==> config.mk <==
export PLATFORM = ihp-sg13g2
export DESIGN_NAME = seq_mult_unit
export DESIGN_NICKNAME = d
export VERILOG_FILES = /design/src/rtl/seq_mult_pkg.sv /design/src/rtl/seq_mult_step.sv /design/src/rtl/seq_mult_unit.sv
export SDC_FILE = /design/constraint.sdc
export NUM_CORES = 1
export LEC_CHECK = 0
export ABC_AREA = 1
export BUFFER_PORTS_ARGS = -buffer_cell sg13g2_buf_2
export CORE_MARGIN = 18
export CORE_UTILIZATION = 35
export CTS_BUF_LIST = sg13g2_buf_16
export DETAILED_ROUTE_END_ITERATION = 10
export GPL_TIMING_DRIVEN = 0
export SYNTH_ARGS = -nofsm -noshare
export SYNTH_HDL_FRONTEND = slang
export SYNTH_HIERARCHICAL = 1
export SYNTH_SLANG_ARGS = --single-unit
==> constraint.sdc <==
create_clock -name clk -period 2.49 [get_ports clk]
set_input_delay 0.1245 -clock clk [delete_from_list [all_inputs] [get_ports clk]]
set_output_delay 0.1245 -clock clk [all_outputs]
set_load 0.03 [all_outputs]
==> src/rtl/seq_mult_pkg.sv <==
// Shared types and constants for the sequential shift-add multiplier.
package seq_mult_pkg;

    typedef enum logic [1:0] {
        StIdle = 2'b00,
        StRun  = 2'b01,
        StDone = 2'b10
    } state_e;

    localparam int unsigned DefaultWidth = 8;

    function automatic int unsigned cnt_width(input int unsigned width);
        return $clog2(width + 1);
    endfunction

endpackage

==> src/rtl/seq_mult_step.sv <==
// One shift-add iteration: conditional accumulate, then shift both operands.
module seq_mult_step #(
    parameter int unsigned WIDTH = 8
) (
    input  logic [2*WIDTH-1:0] acc_i,
    input  logic [2*WIDTH-1:0] mcand_i,
    input  logic [WIDTH-1:0]   mplier_i,
    output logic [2*WIDTH-1:0] acc_o,
    output logic [2*WIDTH-1:0] mcand_o,
    output logic [WIDTH-1:0]   mplier_o
);

    always_comb begin
        acc_o    = mplier_i[0] ? (acc_i + mcand_i) : acc_i;
        mcand_o  = mcand_i << 1;
        mplier_o = mplier_i >> 1;
    end

endmodule

==> src/rtl/seq_mult_unit.sv <==
// Sequential WIDTH x WIDTH multiplier with valid/ready handshakes on both sides.
// Signed mode is compiled in when SEQ_MULT_SIGNED_EN is defined.
module seq_mult_unit
    import seq_mult_pkg::*;
#(
    parameter int unsigned WIDTH = DefaultWidth
) (
    input  logic               clk,
    input  logic               rst_n,
    input  logic               in_valid,
    output logic               in_ready,
    input  logic [WIDTH-1:0]   a,
    input  logic [WIDTH-1:0]   b,
`ifdef SEQ_MULT_SIGNED_EN
    input  logic               op_signed,
`endif
    output logic               out_valid,
    input  logic               out_ready,
    output logic [2*WIDTH-1:0] product,
    output logic               busy
);

    localparam int unsigned CNT_W = cnt_width(WIDTH);
    localparam logic [CNT_W-1:0] LastIter = CNT_W'(WIDTH - 1);
    localparam logic [CNT_W-1:0] CntOne = CNT_W'(1);

    state_e             state_q, state_d;
    logic [CNT_W-1:0]   cnt_q, cnt_d;
    logic [2*WIDTH-1:0] acc_q, acc_d;
    logic [2*WIDTH-1:0] mcand_q, mcand_d;
    logic [WIDTH-1:0]   mplier_q, mplier_d;
    logic [2*WIDTH-1:0] product_q, product_d;

    logic [2*WIDTH-1:0] acc_nx, mcand_nx;
    logic [WIDTH-1:0]   mplier_nx;
    logic [WIDTH-1:0]   a_mag, b_mag;
    logic [2*WIDTH-1:0] result;

`ifdef SEQ_MULT_SIGNED_EN
    localparam logic [WIDTH-1:0]   OneW  = WIDTH'(1);
    localparam logic [2*WIDTH-1:0] OneP  = (2*WIDTH)'(1);
    logic sign_q, sign_d;

    // Operands become magnitudes; -2^(WIDTH-1) maps to 2^(WIDTH-1) unsigned.
    always_comb begin
        a_mag  = (op_signed && a[WIDTH-1]) ? (~a + OneW) : a;
        b_mag  = (op_signed && b[WIDTH-1]) ? (~b + OneW) : b;
        result = sign_q ? (~acc_nx + OneP) : acc_nx;
    end
`else
    always_comb begin
        a_mag  = a;
        b_mag  = b;
        result = acc_nx;
    end
`endif

    seq_mult_step #(
        .WIDTH(WIDTH)
    ) u_step (
        .acc_i   (acc_q),
        .mcand_i (mcand_q),
        .mplier_i(mplier_q),
        .acc_o   (acc_nx),
        .mcand_o (mcand_nx),
        .mplier_o(mplier_nx)
    );

    always_comb begin
        state_d   = state_q;
        cnt_d     = cnt_q;
        acc_d     = acc_q;
        mcand_d   = mcand_q;
        mplier_d  = mplier_q;
        product_d = product_q;
`ifdef SEQ_MULT_SIGNED_EN
        sign_d    = sign_q;
`endif
        unique case (state_q)
            StIdle: begin
                if (in_valid) begin
                    mcand_d  = {{WIDTH{1'b0}}, a_mag};
                    mplier_d = b_mag;
                    acc_d    = '0;
                    cnt_d    = '0;
`ifdef SEQ_MULT_SIGNED_EN
                    sign_d   = op_signed & (a[WIDTH-1] ^ b[WIDTH-1]);
`endif
                    state_d  = StRun;
                end
            end
            StRun: begin
                acc_d    = acc_nx;
                mcand_d  = mcand_nx;
                mplier_d = mplier_nx;
                cnt_d    = cnt_q + CntOne;
                if (cnt_q == LastIter) begin
                    product_d = result;
                    state_d   = StDone;
                end
            end
            StDone: begin
                if (out_ready) begin
                    state_d = StIdle;
                end
            end
            default: state_d = StIdle;
        endcase
    end

    always_ff @(posedge clk) begin
        if (!rst_n) begin
            state_q   <= StIdle;
            cnt_q     <= '0;
            acc_q     <= '0;
            mcand_q   <= '0;
            mplier_q  <= '0;
            product_q <= '0;
`ifdef SEQ_MULT_SIGNED_EN
            sign_q    <= 1'b0;
`endif
        end else begin
            state_q   <= state_d;
            cnt_q     <= cnt_d;
            acc_q     <= acc_d;
            mcand_q   <= mcand_d;
            mplier_q  <= mplier_d;
            product_q <= product_d;
`ifdef SEQ_MULT_SIGNED_EN
            sign_q    <= sign_d;
`endif
        end
    end

    always_comb begin
        in_ready  = (state_q == StIdle);
        out_valid = (state_q == StDone);
        busy      = (state_q == StRun) || (state_q == StDone);
        product   = product_q;
    end

endmodule

==> results.toml, run 1 <==
[layout]
layout.cells.most_common_list = "sg13g2_a21oi_1, sg13g2_nand2_1, sg13g2_dfrbpq_1, sg13g2_tiehi, sg13g2_buf_1"
design_area_um2 = 8440
postLayoutCoreUtil_pct = 45.0
syn_to_final_growth_pct = 26.0
final_net_count = 635
mostFrequentLayoutCell = "sg13g2_a21oi_1"
fraction_of_layout_cells_with_a_size_suffix_above_1_pct = 18.4
filler_free_cell_count_of_the_finished_design = 615
antenna_cells_inserted = 0

[critical_path]
critical_path_class = "register to register"
timing.critical_path.to_type = "register"
crit_fanout = 4
rrSetupSlack_ns = 0.37
reg2reg_from = "mcand_q[0]$_SDFFE_PN0P_"
timing.reg2reg.worst_path_depth = 23
worst_path_dominant_cell_family = "simple AND/OR/NAND/NOR gates"
crit_top_cell = "sg13g2_nand2_2"
crit_path_cell_trace = "nand2_2 -> o21ai_1 -> nand2_1 -> nand2_2 -> nand2_2 -> nand3_1 -> nand3_1 -> nand2_2 -> nand2b_2 -> nand2b_2 -> nand3_1 -> nand2b_2 -> nand3_1 -> nand2b_2 -> nand3_1 -> nand2_2 -> nand2_2 -> nand2_2 -> nand3_1 -> nand2_1 -> nor2b_1 -> nand2_2 -> a21oi_2"
worst_ep_arrival_time_ns = 2.20
critical_path.slowest_cell = "sg13g2_dfrbpq_1"
path_buf_inv = 0
critPathLaunchType = "register"
critical_path.reg2reg.endpoint = "product[14]$_SDFFE_PN0P_"
timing.critical_path.slowest_cell_delay_ns = 0.22
critical_path_required_ns = 2.57

[sta]
final_hold_vios = 0
setup_slack_ns = 0.374
timing.final.crit_period_ns = 2.12
max_slew_margin_pct = 89.9
holdWs_ns = 0.114
clock.fmax_mhz = 473
rsz_0062_raised_after_global_routing = "no"
timing.clock.skew_ns = 0.00378
final_min_period_over_clock_period_pct = 85.0
setup_violations = 0
final.setup.tns_ns = 0
pins_over_their_fanout_limit = 1
final_max_tran_viols = 0
worst_pin_slew_ns = 0.252

[floorplanning]
coreArea_um2 = 18700
dieWidth_um = 174
chipHeight_um = 174
count_of_standard_cell_rows = 36
pin_count = 39
tap_cells = 0
start_util_pct = 35.7
fp.dieArea_um2 = 30400

[run_status]
run_status = "finished with violations"
failed_checks = "fanout limit"

[pwr]
p_per_area_nw_per_um2 = 350
leakagePower_nw = 685
vdd_drop_max_mv = 6.07
total_power_mw = 2.96

[synth]
netlist_top_cells_area = "sg13g2_dfrbpq_1, sg13g2_a21oi_1, sg13g2_nand2_1"
yosys_register_bits = 62
syn_area_per_cell_um2 = 14.2
ys_seq_area_share_pct = 45.3
synthDistinctLibCells = 29
synthDominantAreaCellType = "sg13g2_dfrbpq_1"
cell_area_after_synthesis_um2 = 6700
cells_after_synthesis = 473
synthFlopType = "sg13g2_dfrbpq_1"
yosysTopAreaCellShare_pct = 45.3
ys.warnings.count = 4

[routing]
route.vias.total = 3211
detail_route.wl_per_cell_um = 20.5
initialDrtViolationCount = 138
metal4RoutedLength_um = 236
route.antenna.remaining_nets = 0
metal3WireLength_um = 5280
drt-pass1-iter-count = 4
drc_violations_left = 0
wirelength_metal2_um = 7070
detail_route.vias_per_cell = 5.22
route.final.wire_length_um = 12600

[clocking]
cts_max_path_buffers = 2
cts_tree = "built"
cts_hold_repair.buffers = 0
clkSinkCount = 62
postCtsResizedCells = 0
inserted_clock_buffers = 17
htree_num_levels = 4
cts_post_setup_buffers_inserted = 0
clk_pin_slew_ns = 0.02
root_buffer = "sg13g2_buf_16"
worst_skew_pair.late_latency_ns = 0.21

[grt]
grt_max_degree = 17
grt_pass1_wl_um = 20600
grt_antenna_before_repair = 0
grt.overflow.total = 0
grt_pass1_vias = 3341
grt_util_all_layers_pct = 5.94

[worst_hold_path]
min_delay_worst_endpoint = "cnt_q[3]$_SDFFE_PN0P_"
timing.hold.worst.class = "input port to register"
holdPathStages = 3
worst_hold_startpoint = "rst_n"

[placement]
place.detailed.instances = 596
number_of_buffers_added_on_ports = 37
detailedPlace.worstSlack_ns = 0.400
dpl-instance-area_um2 = 7660
gp_routability_congestion = 0.487
dp_hpwl_um = 10100

[flow_run]
cap_violations = 0
==> where the power goes <==
group          internal (mW)  total (mW)  switching [mW]
logic                 0.0838       0.200           0.116
clock network          0.985        1.35           0.362
registers               1.39        1.41          0.0189
==> metal layers <==
layer	global-route usage, %	part of all wire (%)	vias up
Metal2	15.3	56	1382
Metal4	0.0148	1.9	2
Metal3	9.20	42	45
Metal5	0	0.056	-
Metal1	-	-	1782
==> synth_stat cells, types with 6 or more instances <==
master           instances
sg13g2_nand3_1          13
sg13g2_nand2b_1          7
sg13g2_nand2_2          23
sg13g2_xnor2_1           6
sg13g2_nand2_1          66
sg13g2_buf_1            33
sg13g2_dfrbpq_1         62
sg13g2_buf_2             7
sg13g2_a21oi_1          75
sg13g2_xor2_1            7
sg13g2_inv_1            16
sg13g2_o21ai_1          21
sg13g2_buf_4             6
sg13g2_a22oi_1           8
sg13g2_a21oi_2           9
sg13g2_nor2b_1          37
sg13g2_or2_1             8
sg13g2_nor2_1           50
==> sequential cells by signal (all words and copies together), names as in the netlist <==
register and cells:
acc_q 16, mcand_q 16, product 16, mplier_q 8
cnt_q 4, state_q 2
==> layout make-up <==
class / count / area [um2]
plain buffers: 48 / 437
clock buffers: 17 / 771
clock inverters: 2 / 10.9
fillers: 1167 / 10300
inverters: 21 / 127
multi-input cells: 340 / 3080
flip-flops and latches: 62 / 3040
tie cells: 64 / 464
repair buffers: 61 / 510
==> how the worst max path moves through the flow <==
stage                                  startpoint                       end  slack, ns  depth (start not counted)
after CTS                 mcand_q[0]$_SDFFE_PN0P_  product[15]$_SDFFE_PN0P_       0.39                         23
after global placement    mcand_q[0]$_SDFFE_PN0P_  product[15]$_SDFFE_PN0P_       0.42                         23
after global routing      mcand_q[0]$_SDFFE_PN0P_  product[15]$_SDFFE_PN0P_       0.13                         23
after detailed placement  mcand_q[0]$_SDFFE_PN0P_  product[15]$_SDFFE_PN0P_       0.40                         23
after floorplan           mcand_q[0]$_SDFFE_PN0P_  product[14]$_SDFFE_PN0P_       0.68                         23
final                     mcand_q[0]$_SDFFE_PN0P_  product[14]$_SDFFE_PN0P_       0.37                         23
==> worst register-to-register path, delay by kind of cell, from the launching register on <==
family	cells	stage delay [ns]
flip-flops	1	0.22
AO/OA/AOI/OAI	2	0.22
AND/OR/NAND/NOR	21	1.54
==> logic make-up (layout without fill, tap and decap cells) <==
logic type	count (synthesis)	count (layout)	share of synthesized area, %
AO/OA/AOI/OAI	113	113	16.2
XOR/XNOR	13	13	2.82
buffers and inverters	69	149	8.42
flip-flops	62	62	45.3
other	2	64	0.217
AND/OR/NAND/NOR	214	214	27.0
Power figures use the tool's default switching activity.
==> run 2: changes to the inputs <==
==> constraint.sdc (replaced) <==
create_clock -name clk -period 1.8 [get_ports clk]
set_input_delay 0.09 -clock clk [delete_from_list [all_inputs] [get_ports clk]]
set_output_delay 0.09 -clock clk [all_outputs]
set_load 0.03 [all_outputs]
==> run 2 against run 1 <==
The run ends with fanout limit, setup timing unresolved. Hold slack got worse by 0.033 ns. Count of clock-buffer cells in the layout unchanged. Core utilization rose by 2.7 points. Final cell count increased by 7.3%. Non-clock buffer count increased by 45. Flip-flop and latch count did not move. Cell area is 6.1% higher. Routed wire length grew 8.6%. Setup slack lost 0.58 ns. Fmax increased by 5.7%. Total power grew 40%. Combinational power is 51% higher. Critical path type unchanged. Critical endpoint is now product[15]$_SDFFE_PN0P_. Highest routed layer is now Metal4.
==> results.toml, run 2 (synthesis gave the netlist of run 1 again) <==
[pwr]
p_switching_mw = 0.708
total_power_mw = 4.13
power_frac_seq_pct = 47.3
switching_share_pct = 17.2
vdd_drop_max_mv = 17.6
internal_power_mw = 3.42
p_per_area_nw_per_um2 = 461
power.clock.fraction_pct = 45.4
power.combinational.fraction_pct = 7.3
leakagePower_nw = 667

[grt]
grt_busiest_layer = "Metal2"
grt_pass1_vias = 3744
grt_pass1_wl_um = 23000
grt_util_all_layers_pct = 6.53
grt.overflow.total = 0
grtUsagemetal3_pct = 9.44
metal2_usage_pct = 17.5
grt_max_degree = 17
grt_use_metal4_pct = 0.222
grt_antenna_before_repair = 0

[placement]
dp_hpwl_um = 10100
gp_routability_congestion = 0.489
dpl-instance-area_um2 = 7660
number_of_buffers_added_on_ports = 37
detailedPlace.worstSlack_ns = -0.283

[routing]
route.final.wire_length_um = 13700
route.antenna.remaining_nets = 0
route.vias.total = 3500
initialDrtViolationCount = 147
detail_route.vias_per_cell = 5.30
drc_violations_left = 0
detail_route.wl_per_cell_um = 20.7
drt-pass1-iter-count = 4

[critical_path]
worst_ep_arrival_time_ns = 2.09
crit_start = "mcand_q[0]$_SDFFE_PN0P_"
critical_path_class = "register to register"
reg2reg_from = "mcand_q[0]$_SDFFE_PN0P_"
crit_fanout = 2
critPathLaunchType = "register"
critical_path_required_ns = 1.89
timing.critical_path.to_type = "register"

[layout]
syn_to_final_growth_pct = 33.6
antenna_cells_inserted = 0
layout.cells.most_common_list = "sg13g2_buf_1, sg13g2_a21oi_1, sg13g2_tiehi, sg13g2_dfrbpq_1, sg13g2_nand2_1"
postLayoutCoreUtil_pct = 47.8
mostFrequentLayoutCell = "sg13g2_buf_1"
final_net_count = 680
design_area_um2 = 8950
fraction_of_layout_cells_with_a_size_suffix_above_1_pct = 23.9

[clocking]
worst_skew_pair.late_latency_ns = 0.21
inserted_clock_buffers = 17
clkSinkCount = 62
cts_tree = "built"
clk_pin_slew_ns = 0.02
root_buffer = "sg13g2_buf_16"
cts_max_path_buffers = 2
htree_num_levels = 4

[sta]
worst_pin_slew_ns = 0.266
final_hold_vios = 0
timing.final.crit_period_ns = 2.00
timing.clock.skew_ns = 0.00844
setup_slack_ns = -0.202
clock.fmax_mhz = 500
final_min_period_over_clock_period_pct = 111
final_max_tran_viols = 0
setup_violations = 8
pins_over_their_fanout_limit = 1
max_slew_margin_pct = 89.4
rsz_0062_raised_after_global_routing = "yes"

[floorplanning]
fp.dieArea_um2 = 30400
count_of_standard_cell_rows = 36
coreArea_um2 = 18700
start_util_pct = 35.7
dieWidth_um = 174
tap_cells = 0
pin_count = 39
chipHeight_um = 174

[worst_hold_path]
worst_hold_startpoint = "rst_n"
timing.hold.worst.class = "input port to register"

[run_status]
run_status = "finished with violations"
failed_checks = "fanout limit, setup timing"

[flow_run]
cap_violations = 0
run 2: critical path, cell delays in order (launching register included):
cell             delay (ns)
sg13g2_dfrbpq_2        0.19
sg13g2_nand2_2         0.06
sg13g2_o21ai_1         0.12
sg13g2_nand2_1         0.08
sg13g2_nand2_2         0.05
sg13g2_nand2_2         0.05
sg13g2_nand3_1         0.05
sg13g2_nand3_1         0.11
sg13g2_buf_1           0.10
sg13g2_nand2_2         0.03
sg13g2_nand3_1         0.11
sg13g2_nand2_2         0.07
sg13g2_nand3_1         0.09
sg13g2_nand2_2         0.06
sg13g2_nand2_2         0.05
sg13g2_nand2_2         0.04
sg13g2_nand2_2         0.05
sg13g2_nand2_2         0.04
sg13g2_nand3_1         0.10
sg13g2_nand3_1         0.07
sg13g2_nand2_1         0.05
sg13g2_nand2_1         0.04
sg13g2_nor2b_2         0.13
sg13g2_nand2_2         0.07
sg13g2_a21oi_2         0.06
run 2: area by class of cell:
class / instances / area (um2)
Sequential cell: 62 / 3040
Inverter: 21 / 127
Clock inverter: 2 / 10.9
Timing Repair Buffer: 106 / 867
Clock buffer: 17 / 771
Fill cell: 1116 / 9790
Tie cell: 64 / 464
Buffer: 48 / 437
Multi-Input combinational cell: 340 / 3230
run 2: timing repair:
| action | in CTS | in global routing |
|---|---|---|
| setup endpoints to repair | 10 | 22 |
| hold buffers | 0 | 0 |
| resized for setup | 14 | 32 |
| pin swaps | 17 | 13 |
| setup buffers | 66 | 11 |
run 2: power groups by stage:
stage / logic [mW] / clock network [mW] / registers [mW]
4_1_cts: 0.289 / 1.90 / 1.95
2_1_floorplan: 0.198 / 0 / 1.96
5_1_grt: 0.340 / 1.96 / 1.96
3_3_place_gp: 0.253 / 0 / 1.96
3_5_place_dp: 0.276 / 0 / 1.96
6_report: 0.302 / 1.87 / 1.95
run 2: routing by layer:
| layer | routed length (um) | share of wire [%] | vias up |
|---|---|---|---|
| Metal5 | 0 | 0 | - |
| Metal4 | 636 | 4.6 | 0 |
| Metal3 | 5550 | 41 | 91 |
| Metal2 | 7490 | 55 | 1536 |
| Metal1 | - | - | 1873 |
run 2: path summary, 6_finish.rpt:
| path | end | slack [ns] | depth (start not counted) |
|---|---|---|---|
| worst max-delay path | product[15]$_SDFFE_PN0P_ | -0.20 | 24 |
| worst max register to register | product[15]$_SDFFE_PN0P_ | -0.20 | 24 |
| worst min-delay path | cnt_q[3]$_SDFFE_PN0P_ | 0.08 | 3 |
| worst min register to register | product[3]$_SDFFE_PN0P_ | 0.30 | 2 |
run 2: per-stage QoR:
stage          hold slack, ns  cells  TNS, ns
3_5_place_dp            0.293    596    -1.49
6_report               0.0813    660    -1.09
5_1_grt                0.0703    660    -3.37
3_3_place_gp            0.293    572    -1.11
2_1_floorplan           0.228    535        0
4_1_cts                0.0668    680    -1.66
==> run 3: changes to the inputs <==
--- a/config.mk
+++ b/config.mk
@@ -12,6 +12,7 @@
 export CTS_BUF_LIST = sg13g2_buf_16
 export DETAILED_ROUTE_END_ITERATION = 10
 export GPL_TIMING_DRIVEN = 0
+export PLACE_DENSITY = 0.58
 export SYNTH_ARGS = -nofsm -noshare
 export SYNTH_HDL_FRONTEND = slang
 export SYNTH_HIERARCHICAL = 1
==> run 3 against run 2 <==
The run still ends with fanout limit, setup timing unresolved. First-iteration DRC count fell by 2.0%. Clock power barely moved. Total power barely moved. Sequential power barely moved. Highest routed layer unchanged. Register-to-register slack barely moved. Core utilization fell by 0.79 points. Count of clock-buffer cells in the layout did not move. Largest power group unchanged.
==> results.toml, run 3 (synthesis gave the netlist of run 1 again) <==
[routing]
metal3WireLength_um = 5590
initialDrtViolationCount = 144
detail_route.wl_per_cell_um = 21.0
drc_violations_left = 0
drt-pass1-iter-count = 4
detail_route.vias_per_cell = 5.12
route.final.wire_length_um = 13600
top_layer_used = "Metal4"
route.vias.total = 3320
route.antenna.remaining_nets = 0
wirelength_metal2_um = 7730
metal4RoutedLength_um = 267

[clocking]
clkSinkCount = 62
inserted_clock_buffers = 17
worst_skew_pair.late_latency_ns = 0.22
clk_pin_slew_ns = 0.02
cts_hold_repair.buffers = 0
htree_num_levels = 4
cts_max_path_buffers = 2
root_buffer = "sg13g2_buf_16"
cts_tree = "built"

[critical_path]
critical_path.reg2reg.endpoint = "product[14]$_SDFFE_PN0P_"
reg2reg_from = "mcand_q[0]$_SDFFE_PN0P_"
path_buf_inv = 1
crit_path_cell_trace = "nand2_2 -> o21ai_1 -> nand2_1 -> nand2_2 -> nand2_2 -> nand3_1 -> nand3_1 -> buf_1 -> nand2_2 -> nand2b_2 -> nand2b_2 -> nand3_1 -> nand2b_2 -> nand3_1 -> nand2b_2 -> nand3_1 -> nand2_2 -> nand2_2 -> nand2_2 -> nand3_1 -> nand2_1 -> nor2b_2 -> nand2_2 -> a21oi_2"
critical_path_required_ns = 1.89
critical_path.slowest_cell = "sg13g2_dfrbpq_2"
critPathLaunchType = "register"
crit_fanout = 2
worst_path_dominant_cell_family = "simple AND/OR/NAND/NOR gates"
rrSetupSlack_ns = -0.22
critical_path_class = "register to register"
crit_top_cell = "sg13g2_nand2_2"
timing.critical_path.to_type = "register"
timing.reg2reg.worst_path_depth = 24
worst_ep_arrival_time_ns = 2.11
timing.critical_path.slowest_cell_delay_ns = 0.20

[layout]
mostFrequentLayoutCell = "sg13g2_buf_1"
final_net_count = 668
design_area_um2 = 8810
layout.filler_cells = 1132
antenna_cells_inserted = 0
fraction_of_layout_cells_with_a_size_suffix_above_1_pct = 22.2
syn_to_final_growth_pct = 31.4
layout.cells.most_common_list = "sg13g2_buf_1, sg13g2_a21oi_1, sg13g2_tiehi, sg13g2_nand2_1, sg13g2_dfrbpq_1"

[pwr]
internal_power_mw = 3.41
p_switching_mw = 0.710
leakagePower_nw = 673
power_frac_seq_pct = 47.4
vdd_drop_max_mv = 7.63
power.clock.fraction_pct = 45.5
power.combinational.fraction_pct = 7.2
switching_share_pct = 17.2
p_per_area_nw_per_um2 = 468

[sta]
final_max_tran_viols = 0
timing.final.crit_period_ns = 2.02
setup_slack_ns = -0.215
rsz_0062_raised_after_global_routing = "yes"
holdWs_ns = 0.0747
final_hold_vios = 0
timing.clock.skew_ns = 0.0163
final_min_period_over_clock_period_pct = 112
pins_over_their_fanout_limit = 1
max_slew_margin_pct = 89.9
setup_violations = 9
worst_pin_slew_ns = 0.254
clock.fmax_mhz = 496

[flow_run]
cap_violations = 0

[floorplanning]
pin_count = 39
start_util_pct = 35.7
chipHeight_um = 174
coreArea_um2 = 18700
dieWidth_um = 174
fp.dieArea_um2 = 30400
tap_cells = 0
count_of_standard_cell_rows = 36

[worst_hold_path]
min_delay_worst_endpoint = "cnt_q[3]$_SDFFE_PN0P_"
holdPathStages = 3
worst_hold_startpoint = "rst_n"
timing.hold.worst.class = "input port to register"

[placement]
gp_routability_congestion = 0.472
dp_hpwl_um = 10100
dpl-instance-area_um2 = 7660
number_of_buffers_added_on_ports = 37

[grt]
grt_util_all_layers_pct = 6.33
grt_max_degree = 17
grt_antenna_before_repair = 0
grt_pass1_wl_um = 21900
grt.overflow.total = 0
grt_pass1_vias = 3483

[run_status]
failed_checks = "fanout limit, setup timing"
run_status = "finished with violations"
## run 3: cell count changes in the layout (fill, tap and decap cells not counted), sizes merged
cell | before | now
buf | 171 | 159
## run 3: how the worst max path moves through the flow
stage / from / endpoint / slack [ns] / cells past startpoint
floorplan: mcand_q[0]$_SDFFE_PN0P_ / product[14]$_SDFFE_PN0P_ / 0.02 / 23
global route: acc_q[0]$_SDFFE_PN0P_ / product[14]$_SDFFE_PN0P_ / -0.35 / 24
finish: mcand_q[0]$_SDFFE_PN0P_ / product[14]$_SDFFE_PN0P_ / -0.22 / 24
global placement: mcand_q[0]$_SDFFE_PN0P_ / product[15]$_SDFFE_PN0P_ / -0.29 / 23
detailed placement: mcand_q[0]$_SDFFE_PN0P_ / product[15]$_SDFFE_PN0P_ / -0.31 / 23
CTS: mcand_q[0]$_SDFFE_PN0P_ / product[14]$_SDFFE_PN0P_ / -0.21 / 23
## run 3: what timing repair did
item / in CTS / in global routing
resized for setup: 9 / 21
endpoints found under the setup margin: 11 / 18
setup buffers: 37 / 7
pin swaps: 13 / 10
gates cloned: 0 / 0
## run 3: layout make-up
cell class | count | area, um2 | area share, %
clock buffer | 17 | 771 | 8.76
inverter | 21 | 127 | 1.44
clock inverter | 2 | 10.9 | 0.124
tie | 64 | 464 | 5.28
timing repair buffer | 94 | 749 | 8.51
multi-input combinational | 340 | 3200 | 36.3
sequential | 62 | 3040 | 34.6
buffer | 48 | 437 | 4.97
## run 3: power by group through the flow
stage / clock network, mW / logic [mW] / registers [mW]
floorplan: 0 / 0.198 / 1.96
global placement: 0 / 0.257 / 1.96
detailed placement: 0 / 0.276 / 1.97
CTS: 1.92 / 0.287 / 1.95
global route: 1.97 / 0.334 / 1.96
finish: 1.87 / 0.296 / 1.95
## run 3: stage by stage
stage / utilization (%) / TNS [ns] / worst slack (ns) / cells / total power, mW
after global placement: 40.0 / -1.36 / -0.286 / 572 / 2.22
final: 47.0 / -1.16 / -0.215 / 648 / 4.12
after floorplan: - / 0 / 0.0193 / 535 / 2.15
after CTS: 46.5 / -1.66 / -0.214 / 649 / 4.16
after detailed placement: 40.9 / -1.67 / -0.311 / 596 / 2.24
after global routing: 47.0 / -3.33 / -0.354 / 648 / 4.26
## run 3: per-layer routing
layer	vias to the layer above	global-route usage, %
Metal1	1853	-
Metal4	0	0
Metal2	1431	16.7
Metal5	-	0
Metal3	36	9.46
## run 3: worst reg2reg max path: cells and delay by family, from the launching register on
family | cells | stage delay [ns]
compound gates | 2 | 0.18
simple gates | 21 | 1.42
flops | 1 | 0.20
buf+inv | 1 | 0.10
